[src/rtl/clock_mode_ctrl_if.sv]
// ---------------------------------------------------------------------------
// clock_mode_ctrl_if : button, time-datapath and display bundle for clock_mode_ctrl
// Revision: 1.0
// ---------------------------------------------------------------------------
`default_nettype none

interface clock_mode_ctrl_if;
  logic       btnC;
  logic       btnU;
  logic       btnD;
  logic       btnL;
  logic       btnR;
  logic [5:0] cur_hour;
  logic [5:0] cur_min;
  logic [5:0] cur_sec;
  logic       run_en;
  logic       load;
  logic [5:0] set_hour;
  logic [5:0] set_min;
  logic [5:0] alarm_hour;
  logic [5:0] alarm_min;
  logic       alarm_armed;
  logic       ringing;
  logic [1:0] mode;
  logic       field;
  logic       blink;

  modport master (
    output btnC, btnU, btnD, btnL, btnR, cur_hour, cur_min, cur_sec,
    input  run_en, load, set_hour, set_min, alarm_hour, alarm_min,
           alarm_armed, ringing, mode, field, blink
  );

  modport slave (
    input  btnC, btnU, btnD, btnL, btnR, cur_hour, cur_min, cur_sec,
    output run_en, load, set_hour, set_min, alarm_hour, alarm_min,
           alarm_armed, ringing, mode, field, blink
  );
endinterface

`default_nettype wire

[src/rtl/clock_mode_ctrl.sv]
// ---------------------------------------------------------------------------
// clock_mode_ctrl : mode/sequencing controller for the digital clock datapath.
// Optional macro SNOOZE_EN: U in RING snoozes the alarm by SNOOZE_MIN minutes.
// Revision: 1.0
// ---------------------------------------------------------------------------
`default_nettype none

module clock_mode_ctrl #(
  parameter int CLK_HZ      = 10_000_000,
  parameter int TIMEOUT_SEC = 30,
  parameter int RING_SEC    = 60,
  parameter int SNOOZE_MIN  = 5
) (
  input  logic             clk,
  input  logic             rst,
  clock_mode_ctrl_if.slave bus
);

  localparam int PW       = (CLK_HZ > 1) ? $clog2(CLK_HZ) : 1;
  localparam int BLINK_TC = (CLK_HZ / 4 > 1) ? CLK_HZ / 4 : 1;
  localparam int BW       = (BLINK_TC > 1) ? $clog2(BLINK_TC) : 1;
  localparam int TW       = $clog2(TIMEOUT_SEC + 1);
  localparam int RW       = $clog2(RING_SEC + 1);

  typedef enum logic [1:0] {
    ST_RUN        = 2'd0,
    ST_EDIT_TIME  = 2'd1,
    ST_EDIT_ALARM = 2'd2,
    ST_RING       = 2'd3
  } state_t;

  state_t        state_q, state_d;
  logic [4:0]    btn_prev_q;
  logic [PW-1:0] presc_q, presc_d;
  logic [BW-1:0] blink_cnt_q, blink_cnt_d;
  logic          blink_q, blink_d;
  logic [TW-1:0] tmo_q, tmo_d;
  logic [RW-1:0] ring_cnt_q, ring_cnt_d;
  logic [5:0]    buf_hour_q, buf_hour_d, buf_min_q, buf_min_d;
  logic [5:0]    alarm_hour_q, alarm_hour_d, alarm_min_q, alarm_min_d;
  logic          armed_q, armed_d;
  logic          field_q, field_d;
  logic          load_q, load_d;
  logic          run_en_q, run_en_d;
  logic          match_q, match_d;

  logic [4:0] btn, edges;
  logic       act_c, act_u, act_d, act_l, act_r, any_edge;
  logic       sec_pulse, blink_tick, match_rise;

  // Button order {C,U,D,L,R}; only the highest-priority edge acts.
  assign btn      = {bus.btnC, bus.btnU, bus.btnD, bus.btnL, bus.btnR};
  assign edges    = btn & ~btn_prev_q;
  assign any_edge = |edges;
  assign act_c    = edges[4];
  assign act_u    = edges[3] & ~edges[4];
  assign act_d    = edges[2] & ~(|edges[4:3]);
  assign act_l    = edges[1] & ~(|edges[4:2]);
  assign act_r    = edges[0] & ~(|edges[4:1]);

  assign sec_pulse  = (presc_q == PW'(CLK_HZ - 1));
  assign blink_tick = (blink_cnt_q == BW'(BLINK_TC - 1));

  assign match_d    = armed_q && (bus.cur_hour == alarm_hour_q) &&
                      (bus.cur_min == alarm_min_q) && (bus.cur_sec == 6'd0);
  assign match_rise = match_d & ~match_q;

`ifdef SNOOZE_EN
  logic [6:0] snz_sum;
  assign snz_sum = {1'b0, alarm_min_q} + 7'(SNOOZE_MIN);
`endif

  always_comb begin
    state_d      = state_q;
    buf_hour_d   = buf_hour_q;
    buf_min_d    = buf_min_q;
    alarm_hour_d = alarm_hour_q;
    alarm_min_d  = alarm_min_q;
    armed_d      = armed_q;
    field_d      = field_q;
    load_d       = 1'b0;
    tmo_d        = tmo_q;
    ring_cnt_d   = ring_cnt_q;
    presc_d      = sec_pulse ? '0 : presc_q + 1'b1;
    blink_cnt_d  = blink_tick ? '0 : blink_cnt_q + 1'b1;

    case (state_q)
      ST_RUN: begin
        tmo_d      = '0;
        ring_cnt_d = '0;
        if (act_c) begin
          buf_hour_d = bus.cur_hour;
          buf_min_d  = bus.cur_min;
          field_d    = 1'b0;
          state_d    = ST_EDIT_TIME;
        end else if (act_r) begin
          buf_hour_d = alarm_hour_q;
          buf_min_d  = alarm_min_q;
          field_d    = 1'b0;
          state_d    = ST_EDIT_ALARM;
        end else if (act_d) begin
          armed_d = ~armed_q;
        end else if (match_rise) begin
          state_d = ST_RING;
        end
      end

      ST_EDIT_TIME, ST_EDIT_ALARM: begin
        if (act_c) begin
          state_d = ST_RUN;
          if (state_q == ST_EDIT_TIME) begin
            load_d = 1'b1;
          end else begin
            alarm_hour_d = buf_hour_q;
            alarm_min_d  = buf_min_q;
            armed_d      = 1'b1;
          end
        end else begin
          if (act_l || act_r) field_d = ~field_q;
          if (act_u) begin
            if (!field_q) buf_hour_d = (buf_hour_q == 6'd23) ? 6'd0 : buf_hour_q + 6'd1;
            else          buf_min_d  = (buf_min_q  == 6'd59) ? 6'd0 : buf_min_q  + 6'd1;
          end
          if (act_d) begin
            if (!field_q) buf_hour_d = (buf_hour_q == 6'd0) ? 6'd23 : buf_hour_q - 6'd1;
            else          buf_min_d  = (buf_min_q  == 6'd0) ? 6'd59 : buf_min_q  - 6'd1;
          end
          if (any_edge) begin
            tmo_d = '0;
          end else if (sec_pulse) begin
            if (tmo_q == TW'(TIMEOUT_SEC - 1)) begin
              tmo_d   = '0;
              state_d = ST_RUN;
            end else begin
              tmo_d = tmo_q + 1'b1;
            end
          end
        end
      end

      default: begin  // ST_RING
        if (any_edge) begin
          state_d = ST_RUN;
`ifdef SNOOZE_EN
          if (act_u) begin
            armed_d = 1'b1;
            if (snz_sum >= 7'd60) begin
              alarm_min_d  = 6'(snz_sum - 7'd60);
              alarm_hour_d = (alarm_hour_q == 6'd23) ? 6'd0 : alarm_hour_q + 6'd1;
            end else begin
              alarm_min_d = snz_sum[5:0];
            end
          end
`endif
        end else if (sec_pulse) begin
          if (ring_cnt_q == RW'(RING_SEC - 1)) begin
            ring_cnt_d = '0;
            state_d    = ST_RUN;
          end else begin
            ring_cnt_d = ring_cnt_q + 1'b1;
          end
        end
      end
    endcase

    // Counting pauses only while the live time is being edited.
    run_en_d = (state_d != ST_EDIT_TIME);
    if (state_d == ST_RUN) blink_d = 1'b0;
    else                   blink_d = blink_tick ? ~blink_q : blink_q;
  end

  always_ff @(posedge clk or posedge rst) begin
    if (rst) begin
      state_q      <= ST_RUN;
      btn_prev_q   <= 5'b11111;
      presc_q      <= '0;
      blink_cnt_q  <= '0;
      blink_q      <= 1'b0;
      tmo_q        <= '0;
      ring_cnt_q   <= '0;
      buf_hour_q   <= '0;
      buf_min_q    <= '0;
      alarm_hour_q <= '0;
      alarm_min_q  <= '0;
      armed_q      <= 1'b0;
      field_q      <= 1'b0;
      load_q       <= 1'b0;
      run_en_q     <= 1'b1;
      match_q      <= 1'b0;
    end else begin
      state_q      <= state_d;
      btn_prev_q   <= btn;
      presc_q      <= presc_d;
      blink_cnt_q  <= blink_cnt_d;
      blink_q      <= blink_d;
      tmo_q        <= tmo_d;
      ring_cnt_q   <= ring_cnt_d;
      buf_hour_q   <= buf_hour_d;
      buf_min_q    <= buf_min_d;
      alarm_hour_q <= alarm_hour_d;
      alarm_min_q  <= alarm_min_d;
      armed_q      <= armed_d;
      field_q      <= field_d;
      load_q       <= load_d;
      run_en_q     <= run_en_d;
      match_q      <= match_d;
    end
  end

  assign bus.run_en      = run_en_q;
  assign bus.load        = load_q;
  assign bus.set_hour    = buf_hour_q;
  assign bus.set_min     = buf_min_q;
  assign bus.alarm_hour  = alarm_hour_q;
  assign bus.alarm_min   = alarm_min_q;
  assign bus.alarm_armed = armed_q;
  assign bus.ringing     = (state_q == ST_RING);
  assign bus.mode        = state_q;
  assign bus.field       = field_q;
  assign bus.blink       = blink_q;

endmodule

`default_nettype wire

[src/flat_wrapper.sv]
// flat-port wrapper written by rule: the top's interface ports become plain ports
module clock_mode_ctrl_flat 
#(
  parameter int CLK_HZ      = 10_000_000,
  parameter int TIMEOUT_SEC = 30,
  parameter int RING_SEC    = 60,
  parameter int SNOOZE_MIN  = 5
)
  (clk, rst, bus_btnC, bus_btnU, bus_btnD, bus_btnL, bus_btnR, bus_cur_hour, bus_cur_min, bus_cur_sec, bus_run_en, bus_load, bus_set_hour, bus_set_min, bus_alarm_hour, bus_alarm_min, bus_alarm_armed, bus_ringing, bus_mode, bus_field, bus_blink);
  clock_mode_ctrl_if bus_i ();
  input  logic clk;
  input  logic rst;
  input wire logic [$bits(bus_i.btnC)-1:0] bus_btnC;
  input wire logic [$bits(bus_i.btnU)-1:0] bus_btnU;
  input wire logic [$bits(bus_i.btnD)-1:0] bus_btnD;
  input wire logic [$bits(bus_i.btnL)-1:0] bus_btnL;
  input wire logic [$bits(bus_i.btnR)-1:0] bus_btnR;
  input wire logic [$bits(bus_i.cur_hour)-1:0] bus_cur_hour;
  input wire logic [$bits(bus_i.cur_min)-1:0] bus_cur_min;
  input wire logic [$bits(bus_i.cur_sec)-1:0] bus_cur_sec;
  output wire logic [$bits(bus_i.run_en)-1:0] bus_run_en;
  output wire logic [$bits(bus_i.load)-1:0] bus_load;
  output wire logic [$bits(bus_i.set_hour)-1:0] bus_set_hour;
  output wire logic [$bits(bus_i.set_min)-1:0] bus_set_min;
  output wire logic [$bits(bus_i.alarm_hour)-1:0] bus_alarm_hour;
  output wire logic [$bits(bus_i.alarm_min)-1:0] bus_alarm_min;
  output wire logic [$bits(bus_i.alarm_armed)-1:0] bus_alarm_armed;
  output wire logic [$bits(bus_i.ringing)-1:0] bus_ringing;
  output wire logic [$bits(bus_i.mode)-1:0] bus_mode;
  output wire logic [$bits(bus_i.field)-1:0] bus_field;
  output wire logic [$bits(bus_i.blink)-1:0] bus_blink;
  assign bus_i.btnC = bus_btnC;
  assign bus_i.btnU = bus_btnU;
  assign bus_i.btnD = bus_btnD;
  assign bus_i.btnL = bus_btnL;
  assign bus_i.btnR = bus_btnR;
  assign bus_i.cur_hour = bus_cur_hour;
  assign bus_i.cur_min = bus_cur_min;
  assign bus_i.cur_sec = bus_cur_sec;
  assign bus_run_en = bus_i.run_en;
  assign bus_load = bus_i.load;
  assign bus_set_hour = bus_i.set_hour;
  assign bus_set_min = bus_i.set_min;
  assign bus_alarm_hour = bus_i.alarm_hour;
  assign bus_alarm_min = bus_i.alarm_min;
  assign bus_alarm_armed = bus_i.alarm_armed;
  assign bus_ringing = bus_i.ringing;
  assign bus_mode = bus_i.mode;
  assign bus_field = bus_i.field;
  assign bus_blink = bus_i.blink;
  clock_mode_ctrl #(.CLK_HZ(CLK_HZ), .TIMEOUT_SEC(TIMEOUT_SEC), .RING_SEC(RING_SEC), .SNOOZE_MIN(SNOOZE_MIN)) u_core (.clk(clk), .rst(rst), .bus(bus_i));
endmodule
[config.mk]
export PLATFORM = ihp-sg13g2
export DESIGN_NAME = clock_mode_ctrl_flat
export DESIGN_NICKNAME = d
export VERILOG_FILES = /design/src/rtl/clock_mode_ctrl_if.sv /design/src/rtl/clock_mode_ctrl.sv /design/src/flat_wrapper.sv
export SDC_FILE = /design/constraint.sdc
export NUM_CORES = 1
export LEC_CHECK = 0
export ABC_CLOCK_PERIOD_IN_PS = 2150
export BUFFER_PORTS_ARGS = -buffer_cell sg13g2_buf_4
export CAP_MARGIN = 25
export CORE_MARGIN = 20
export CORE_UTILIZATION = 50
export DETAILED_ROUTE_END_ITERATION = 6
export GPL_TIMING_DRIVEN = 1
export MAX_ROUTING_LAYER = Metal4
export PLACE_DENSITY = 0.74
export SLEW_MARGIN = 0
export SYNTH_ARGS = -nofsm -noshare
export SYNTH_HDL_FRONTEND = slang
export SYNTH_SLANG_ARGS = --single-unit
[constraint.sdc]
create_clock -name clk -period 2.15 [get_ports clk]
set_input_delay 0.3225 -clock clk [delete_from_list [all_inputs] [get_ports clk]]
set_output_delay 0.3225 -clock clk [all_outputs]
set_load 0.005 [all_outputs]
==> impl_metrics.env, run 1 <==
export IMPL_p_leak_nw=525
export IMPL_cp_buffers_inverters=0
export IMPL_num_vias=4309
export IMPL_track_usage_pct=10.7
export IMPL_synth_seq_cells=94
export IMPL_port_buffers=56
export IMPL_clk_latency_ns=0.35
export IMPL_synth_cell_type_count=30
export IMPL_fin_skew_ns=0.00674
export IMPL_n_fill_cell=951
export IMPL_synth_area_leaders="dfrbpq_1 (49%), xnor2_1 (7.1%), mux2_1 (5.0%)"
export IMPL_rsz0062_at_grt="false"
export IMPL_cts_sinks=94
export IMPL_grt_pass1_vias=4403
export IMPL_worst_path_max_delay_cell="or3_1"
export IMPL_diodes=0
export IMPL_yosysWarnings=1
export IMPL_cellPowerDensity_nw_per_um2=480
export IMPL_ir_drop_uv=9360
export IMPL_finalHoldViolations=0
export IMPL_finalWorstPathRequiredPeriod_ns=1.65
export IMPL_postSynthNetCount=596
export IMPL_gr_total_overflow=0
export IMPL_synth_top_area_cell="dfrbpq_1"
export IMPL_critical_path_required_ns=2.37
export IMPL_syn_inst=571
export IMPL_row_count=35
export IMPL_relSlewSlack_pct=83.4
export IMPL_finish_utilization_pct=59.1
export IMPL_violations="fanout limit"
export IMPL_critPathCaptureType="flip-flop"
export IMPL_maxCapViolCount=0
export IMPL_path_max_fanout=6
export IMPL_die_h_um=178
export IMPL_routabilityCongestion=0.597
export IMPL_design_die_area_um2=31500
export IMPL_clk_pin_slew_worst_paths_ns=0.04
export IMPL_timing_fmax_mhz=606
export IMPL_slew_violations=0
export IMPL_worstPathArrival_ns=1.87
export IMPL_cp_start_kind="flip-flop"
export IMPL_syn_cell_area_um2=9460
export IMPL_detail_route_antenna_nets=0
export IMPL_yosysSeqAreaShare_pct=48.7
export IMPL_wl_metal3_um=7840
export IMPL_synth_top_area_share_pct=48.7
export IMPL_first_pass_iters=4
export IMPL_synth_area_per_cell_um2=16.6
export IMPL_cts_hold_buf=0
export IMPL_total_power_mw=5.15
export IMPL_htreeDepth=4
export IMPL_cts_tree="built"
export IMPL_pin_count=57
export IMPL_antenna_found_initial=0
export IMPL_grt_pass1_wl_um=27900
export IMPL_detailed_place_hpwl_um=13700
export IMPL_grt_max_degree=17
export IMPL_cts_root_buffer="buf_4"
export IMPL_holdWs_ns=0.0996
export IMPL_clock_path_buffers=2
export IMPL_taps=0
export IMPL_coreArea_um2=18200
export IMPL_wl_per_cell_um=26.6
export IMPL_die_x_um=178
export IMPL_outcome="finished with violations"
export IMPL_syn2layout_area_growth_pct=13.4
export IMPL_worst_pin_slew_ns=0.417
export IMPL_cts_resized=0
export IMPL_hold_path_class="primary input to flip-flop"
export IMPL_cts_buffers=17
export IMPL_setup_viol=0
export IMPL_drt_wl_total_um=17500
export IMPL_slowest_delay_ns=0.28
export IMPL_remaining_drc_errors=0
export IMPL_initial_core_util_pct=52.1
export IMPL_finalNetCount=681
export IMPL_path_cells="nand4_1 -> or3_1 -> nor3_1 -> nand2_1 -> a221oi_1 -> and3_1"
export IMPL_drive_gt1_share_pct=12.0
export IMPL_fin_crit_sh_pct=76.8
export IMPL_metal2_length_um=9020
export IMPL_dr_wl_metal4_um=603
export IMPL_cts_setup_buffers=0
export IMPL_via_per_inst=6.57
export IMPL_drv_fanout=1
export IMPL_critPathTopFamily="simple AND/OR/NAND/NOR gates"
export IMPL_setup_tns_ns=0
export IMPL_first_iter_violations=214
export IMPL_crit_type="flip-flop to flip-flop"
## registers in the layout (all words and copies together), names as in the netlist
name                    count
u_core.bus.field            1
u_core.bus.load             1
u_core.bus.set_hour         6
u_core.btn_prev_q           5
u_core.bus.alarm_min        6
u_core.match_q              1
u_core.bus.mode             2
u_core.blink_cnt_q         22
u_core.bus.set_min          6
u_core.ring_cnt_q           6
u_core.presc_q             24
u_core.bus.alarm_hour       6
u_core.bus.alarm_armed      1
u_core.bus.blink            1
u_core.tmo_q                5
u_core.bus.run_en           1
## worst register-to-register path: stages (launching register included)
cell and delay [ns]:
dfrbpq_1 0.24, nand4_1 0.24, or3_1 0.28, nor3_1 0.28, nand2_1 0.11, a221oi_1 0.23, and3_1 0.16
## power by group
part           switching (mW)  internal, mW  total, mW
registers               0.234          2.69       2.92
logic                   0.628         0.595       1.22
clock network           0.439         0.565       1.00
total                    1.30          3.85       5.15
## final cells by class
class                      count  area (µm²)  area share, %
multi-input combinational    412        4420           41.2
timing repair buffer          95        1110           10.3
clock buffer                  17         392           3.65
inverter                      36         198           1.84
clock inverter                 2        10.9          0.101
sequential                    94        4600           42.9
## placed cells by master, fill, tap and decap left out, types with 5 or more instances in the layout
master and instances:
a21o_1 10, nor3_1 24, nand3_1 32, inv_1 37
a221oi_1 5, nor2_1 50, buf_1 36, o21ai_1 24
xnor2_1 46, nand2_1 40, nor2b_1 8, and3_1 6
xor2_1 13, nor4_1 11, buf_8 16, a22oi_1 11
and4_1 8, buf_4 58, mux2_1 26, dfrbpq_1 94
a21oi_1 32, nand4_1 26, nand3b_1 6, and2_1 19
## Yosys cell counts
cell type and number:
dfrbpq_1 94, nor2_1 50, xnor2_1 46, nand2_1 40, inv_1 36, a21oi_1 32
nand3_1 32, mux2_1 26, nand4_1 26, buf_1 24, nor3_1 24, o21ai_1 24
and2_1 19, xor2_1 13, a22oi_1 11, nor4_1 11, a21o_1 10, and4_1 8
nor2b_1 8, and3_1 6, nand3b_1 6, a221oi_1 5, nand2b_1 4, or2_1 4
buf_2 3, or3_1 3, nor4_2 2, or4_1 2, buf_4 1, buf_8 1
## worst paths after layout
kind,slack [ns],to,startpoint,depth (start not counted)
setup / recovery,0.50,u_core.bus.run_en,u_core.presc_q[0],6
hold / removal,0.1,u_core.btn_prev_q[0],bus_btnR,2
setup reg to reg,0.50,u_core.bus.run_en,u_core.presc_q[0],6
hold reg to reg,0.28,u_core.blink_cnt_q[3],u_core.blink_cnt_q[3],1
max in group asynchronous,1.28,u_core.presc_q[7],rst,5
min in group asynchronous,0.20,u_core.blink_cnt_q[4],rst,2
## metal layers
layer | GRT usage (%) | share of wire, % | vias up
Metal3 | 12.2 | 45 | 107
Metal2 | 19.1 | 52 | 1975
Metal4 | 0.463 | 3.5 | 0
Metal1 | - | - | 2227
Metal5 | - | 0 | -
## kinds of logic after synthesis
group,Yosys count,share of synthesized area [%]
compound gates,82,8.75
xor+xnor,59,9.06
mux,26,4.99
buf+inv,65,4.60
flops,94,48.7
simple gates,245,23.9
## metrics by stage
stage / area, µm² / std cells / worst slack [ns]
floorplan: 9460 / 571 / 0.671
global placement: 10300 / 637 / 0.565
detailed placement: 10300 / 637 / 0.524
CTS: 10700 / 656 / 0.506
global route: 10700 / 656 / 0.352
finish: 10700 / 656 / 0.499
Power figures use the tool's default switching activity.
==> run 2, diff against run 1 <==
--- a/config.mk
+++ b/config.mk
@@ -5,7 +5,7 @@
 export SDC_FILE = /design/constraint.sdc
 export NUM_CORES = 1
 export LEC_CHECK = 0
-export ABC_CLOCK_PERIOD_IN_PS = 2150
+export ABC_CLOCK_PERIOD_IN_PS = 1600
 export BUFFER_PORTS_ARGS = -buffer_cell sg13g2_buf_4
 export CAP_MARGIN = 25
 export CORE_MARGIN = 20
@@ -13,7 +13,7 @@
 export DETAILED_ROUTE_END_ITERATION = 6
 export GPL_TIMING_DRIVEN = 1
 export MAX_ROUTING_LAYER = Metal4
-export PLACE_DENSITY = 0.74
+export PLACE_DENSITY = 0.71
 export SLEW_MARGIN = 0
 export SYNTH_ARGS = -nofsm -noshare
 export SYNTH_HDL_FRONTEND = slang
==> constraint.sdc (replaced) <==
create_clock -name clk -period 1.6 [get_ports clk]
set_input_delay 0.24 -clock clk [delete_from_list [all_inputs] [get_ports clk]]
set_output_delay 0.24 -clock clk [all_outputs]
set_load 0.005 [all_outputs]
==> run 2 against run 1 <==
  * The flow still finishes with violations (fanout limit)
  * Flip-flop and latch count is the same
  * Global-route usage is essentially flat
  * Final cell count grew 3.2%
  * Cell area grew 1.9%
  * Largest cell class unchanged
==> impl_metrics.env, run 2 (synthesis results as in run 1) <==
export IMPL_outcome="finished with violations"
export IMPL_violations="fanout limit"
export IMPL_cts_sinks=94
export IMPL_die_x_um=178
export IMPL_drt_wl_total_um=17400
export IMPL_antenna_found_initial=0
export IMPL_cp_start_kind="primary input"
export IMPL_min_to="u_core.btn_prev_q[2]"
export IMPL_routabilityCongestion=0.606
export IMPL_slowest_delay_ns=0.36
export IMPL_pin_count=57
export IMPL_critPathCaptureType="flip-flop"
export IMPL_worst_pin_slew_ns=0.372
export IMPL_ir_drop_uv=12600
export IMPL_maxCapViolCount=0
export IMPL_grt_max_degree=17
export IMPL_track_usage_pct=10.7
export IMPL_finalHoldViolations=0
export IMPL_fin_skew_ns=0.00354
export IMPL_rr_worst_depth=8
export IMPL_timing_fmax_mhz=660
export IMPL_coreArea_um2=18200
export IMPL_placed_cells=657
export IMPL_top_register="u_core.presc_q"
export IMPL_first_iter_violations=280
export IMPL_syn2layout_area_growth_pct=15.6
export IMPL_cts_setup_buffers=0
export IMPL_diodes=0
export IMPL_reg_top3="u_core.presc_q: 24 flops, u_core.blink_cnt_q: 22 flops"
export IMPL_clk_pin_slew_worst_paths_ns=0.03
export IMPL_initial_core_util_pct=52.1
export IMPL_design_die_area_um2=31500
export IMPL_cts_buffers=17
export IMPL_detail_route_antenna_nets=0
export IMPL_cts_tree="built"
export IMPL_placed_area_um2=10500
export IMPL_critPathTopFamily="simple AND/OR/NAND/NOR gates"
export IMPL_setup_tns_ns=0
export IMPL_clock_path_buffers=2
export IMPL_path_cells="dlygate4sd3_1 -> buf_4 -> a22oi_1 -> nand4_1 -> nor4_2 -> buf_2 -> nand2_1 -> or3_1 -> a21oi_1"
export IMPL_ff2ff_setup_slack_ns=0.14
export IMPL_hold_depth=2
export IMPL_grt_pass1_wl_um=28200
export IMPL_regToRegEndpoint="u_core.ring_cnt_q[2]"
export IMPL_cellPowerDensity_nw_per_um2=634
export IMPL_setup_viol=0
export IMPL_port_buffers=56
export IMPL_detailed_place_hpwl_um=13800
export IMPL_fin_crit_sh_pct=94.7
export IMPL_cp_buffers_inverters=3
export IMPL_rsz0062_at_grt="false"
export IMPL_num_vias=4299
export IMPL_final_cell_mix="dfrbpq_1 (94), buf_4 (57), nor2_1 (50), buf_1 (50), xnor2_1 (46)"
export IMPL_first_pass_iters=4
export IMPL_largest_reg_flops=24
export IMPL_taps=0
export IMPL_hold_path_class="primary input to flip-flop"
export IMPL_instances_no_fill=677
export IMPL_path_max_fanout=8
export IMPL_relSlewSlack_pct=85.2
export IMPL_slew_violations=0
export IMPL_drive_gt1_share_pct=12.7
export IMPL_fin_area_um2=10900
export IMPL_drv_fanout=1
export IMPL_worstPathArrival_ns=1.73
export IMPL_cts_root_buffer="buf_4"
export IMPL_htreeDepth=4
export IMPL_r2r_start="u_core.presc_q[0]"
export IMPL_grt_pass1_vias=4495
export IMPL_p_leak_nw=518
export IMPL_final_common_cell="dfrbpq_1"
export IMPL_finalNetCount=702
export IMPL_finalWorstPathRequiredPeriod_ns=1.52
export IMPL_critical_path_required_ns=1.81
export IMPL_gr_total_overflow=0
export IMPL_crit_type="primary input to flip-flop"
export IMPL_die_h_um=178
export IMPL_hold_start="bus_btnD"
export IMPL_worst_path_max_delay_cell="dlygate4sd3_1"
export IMPL_via_per_inst=6.35
export IMPL_remaining_drc_errors=0
export IMPL_clk_latency_ns=0.34
export IMPL_total_power_mw=6.93
export IMPL_n_fill_cell=931
export IMPL_wl_per_cell_um=25.7
export IMPL_row_count=35
[run 2: layout make-up]
type	count	area (µm²)	area share (%)
Sequential cell	94	4600	42.1
Clock buffer	17	392	3.59
Inverter	36	198	1.81
Timing Repair Buffer	116	1300	11.9
Multi-Input combinational cell	412	4420	40.5
Clock inverter	2	10.9	0.0996
[run 2: report_power, final]
| group | internal (mW) | switching [mW] |
|---|---|---|
| logic | 0.838 | 0.866 |
| registers | 3.61 | 0.286 |
| clock network | 0.758 | 0.570 |
[run 2: layer usage]
layer | vias to the layer above | track usage (%) | routed length [µm]
Metal1 | 2269 | - | -
Metal2 | 1940 | 19.2 | 9020
Metal3 | 90 | 12.3 | 7850
Metal4 | 0 | 0.145 | 496
Metal5 | - | - | 0
[run 2: worst max-delay path by stage]
| stage | end | start | depth (start not counted) | slack, ns |
|---|---|---|---|---|
| 2_1_floorplan | u_core.ring_cnt_q[5] | u_core.presc_q[0] | 8 | 0.12 |
| 3_5_place_dp | u_core.tmo_q[4] | u_core.presc_q[16] | 7 | 0.08 |
| 6_report | u_core.ring_cnt_q[2] | bus_btnL | 9 | 0.08 |
| 4_1_cts | u_core.bus.run_en | u_core.presc_q[16] | 6 | 0.06 |
| 3_3_place_gp | u_core.tmo_q[4] | u_core.presc_q[16] | 7 | 0.12 |
| 5_1_grt | u_core.presc_q[23] | u_core.presc_q[0] | 7 | 0.02 |
[run 2: timing repair]
item | in CTS | in global routing
hold buffers | 0 | 1
resized for setup | 0 | 2
endpoints found under the setup margin | 0 | 6
hold endpoints to repair | 0 | 1
[run 2: per-stage QoR]
step | hold WS [ns] | utilization (%) | setup slack (ns)
finish | 0.0308 | 60.2 | 0.0840
global route | 0.00316 | 60.2 | 0.0221
CTS | 0.0163 | 60.1 | 0.0608
detailed placement | 0.274 | 57.8 | 0.0787
global placement | 0.272 | 57.8 | 0.122
floorplan | 0.259 | - | 0.121
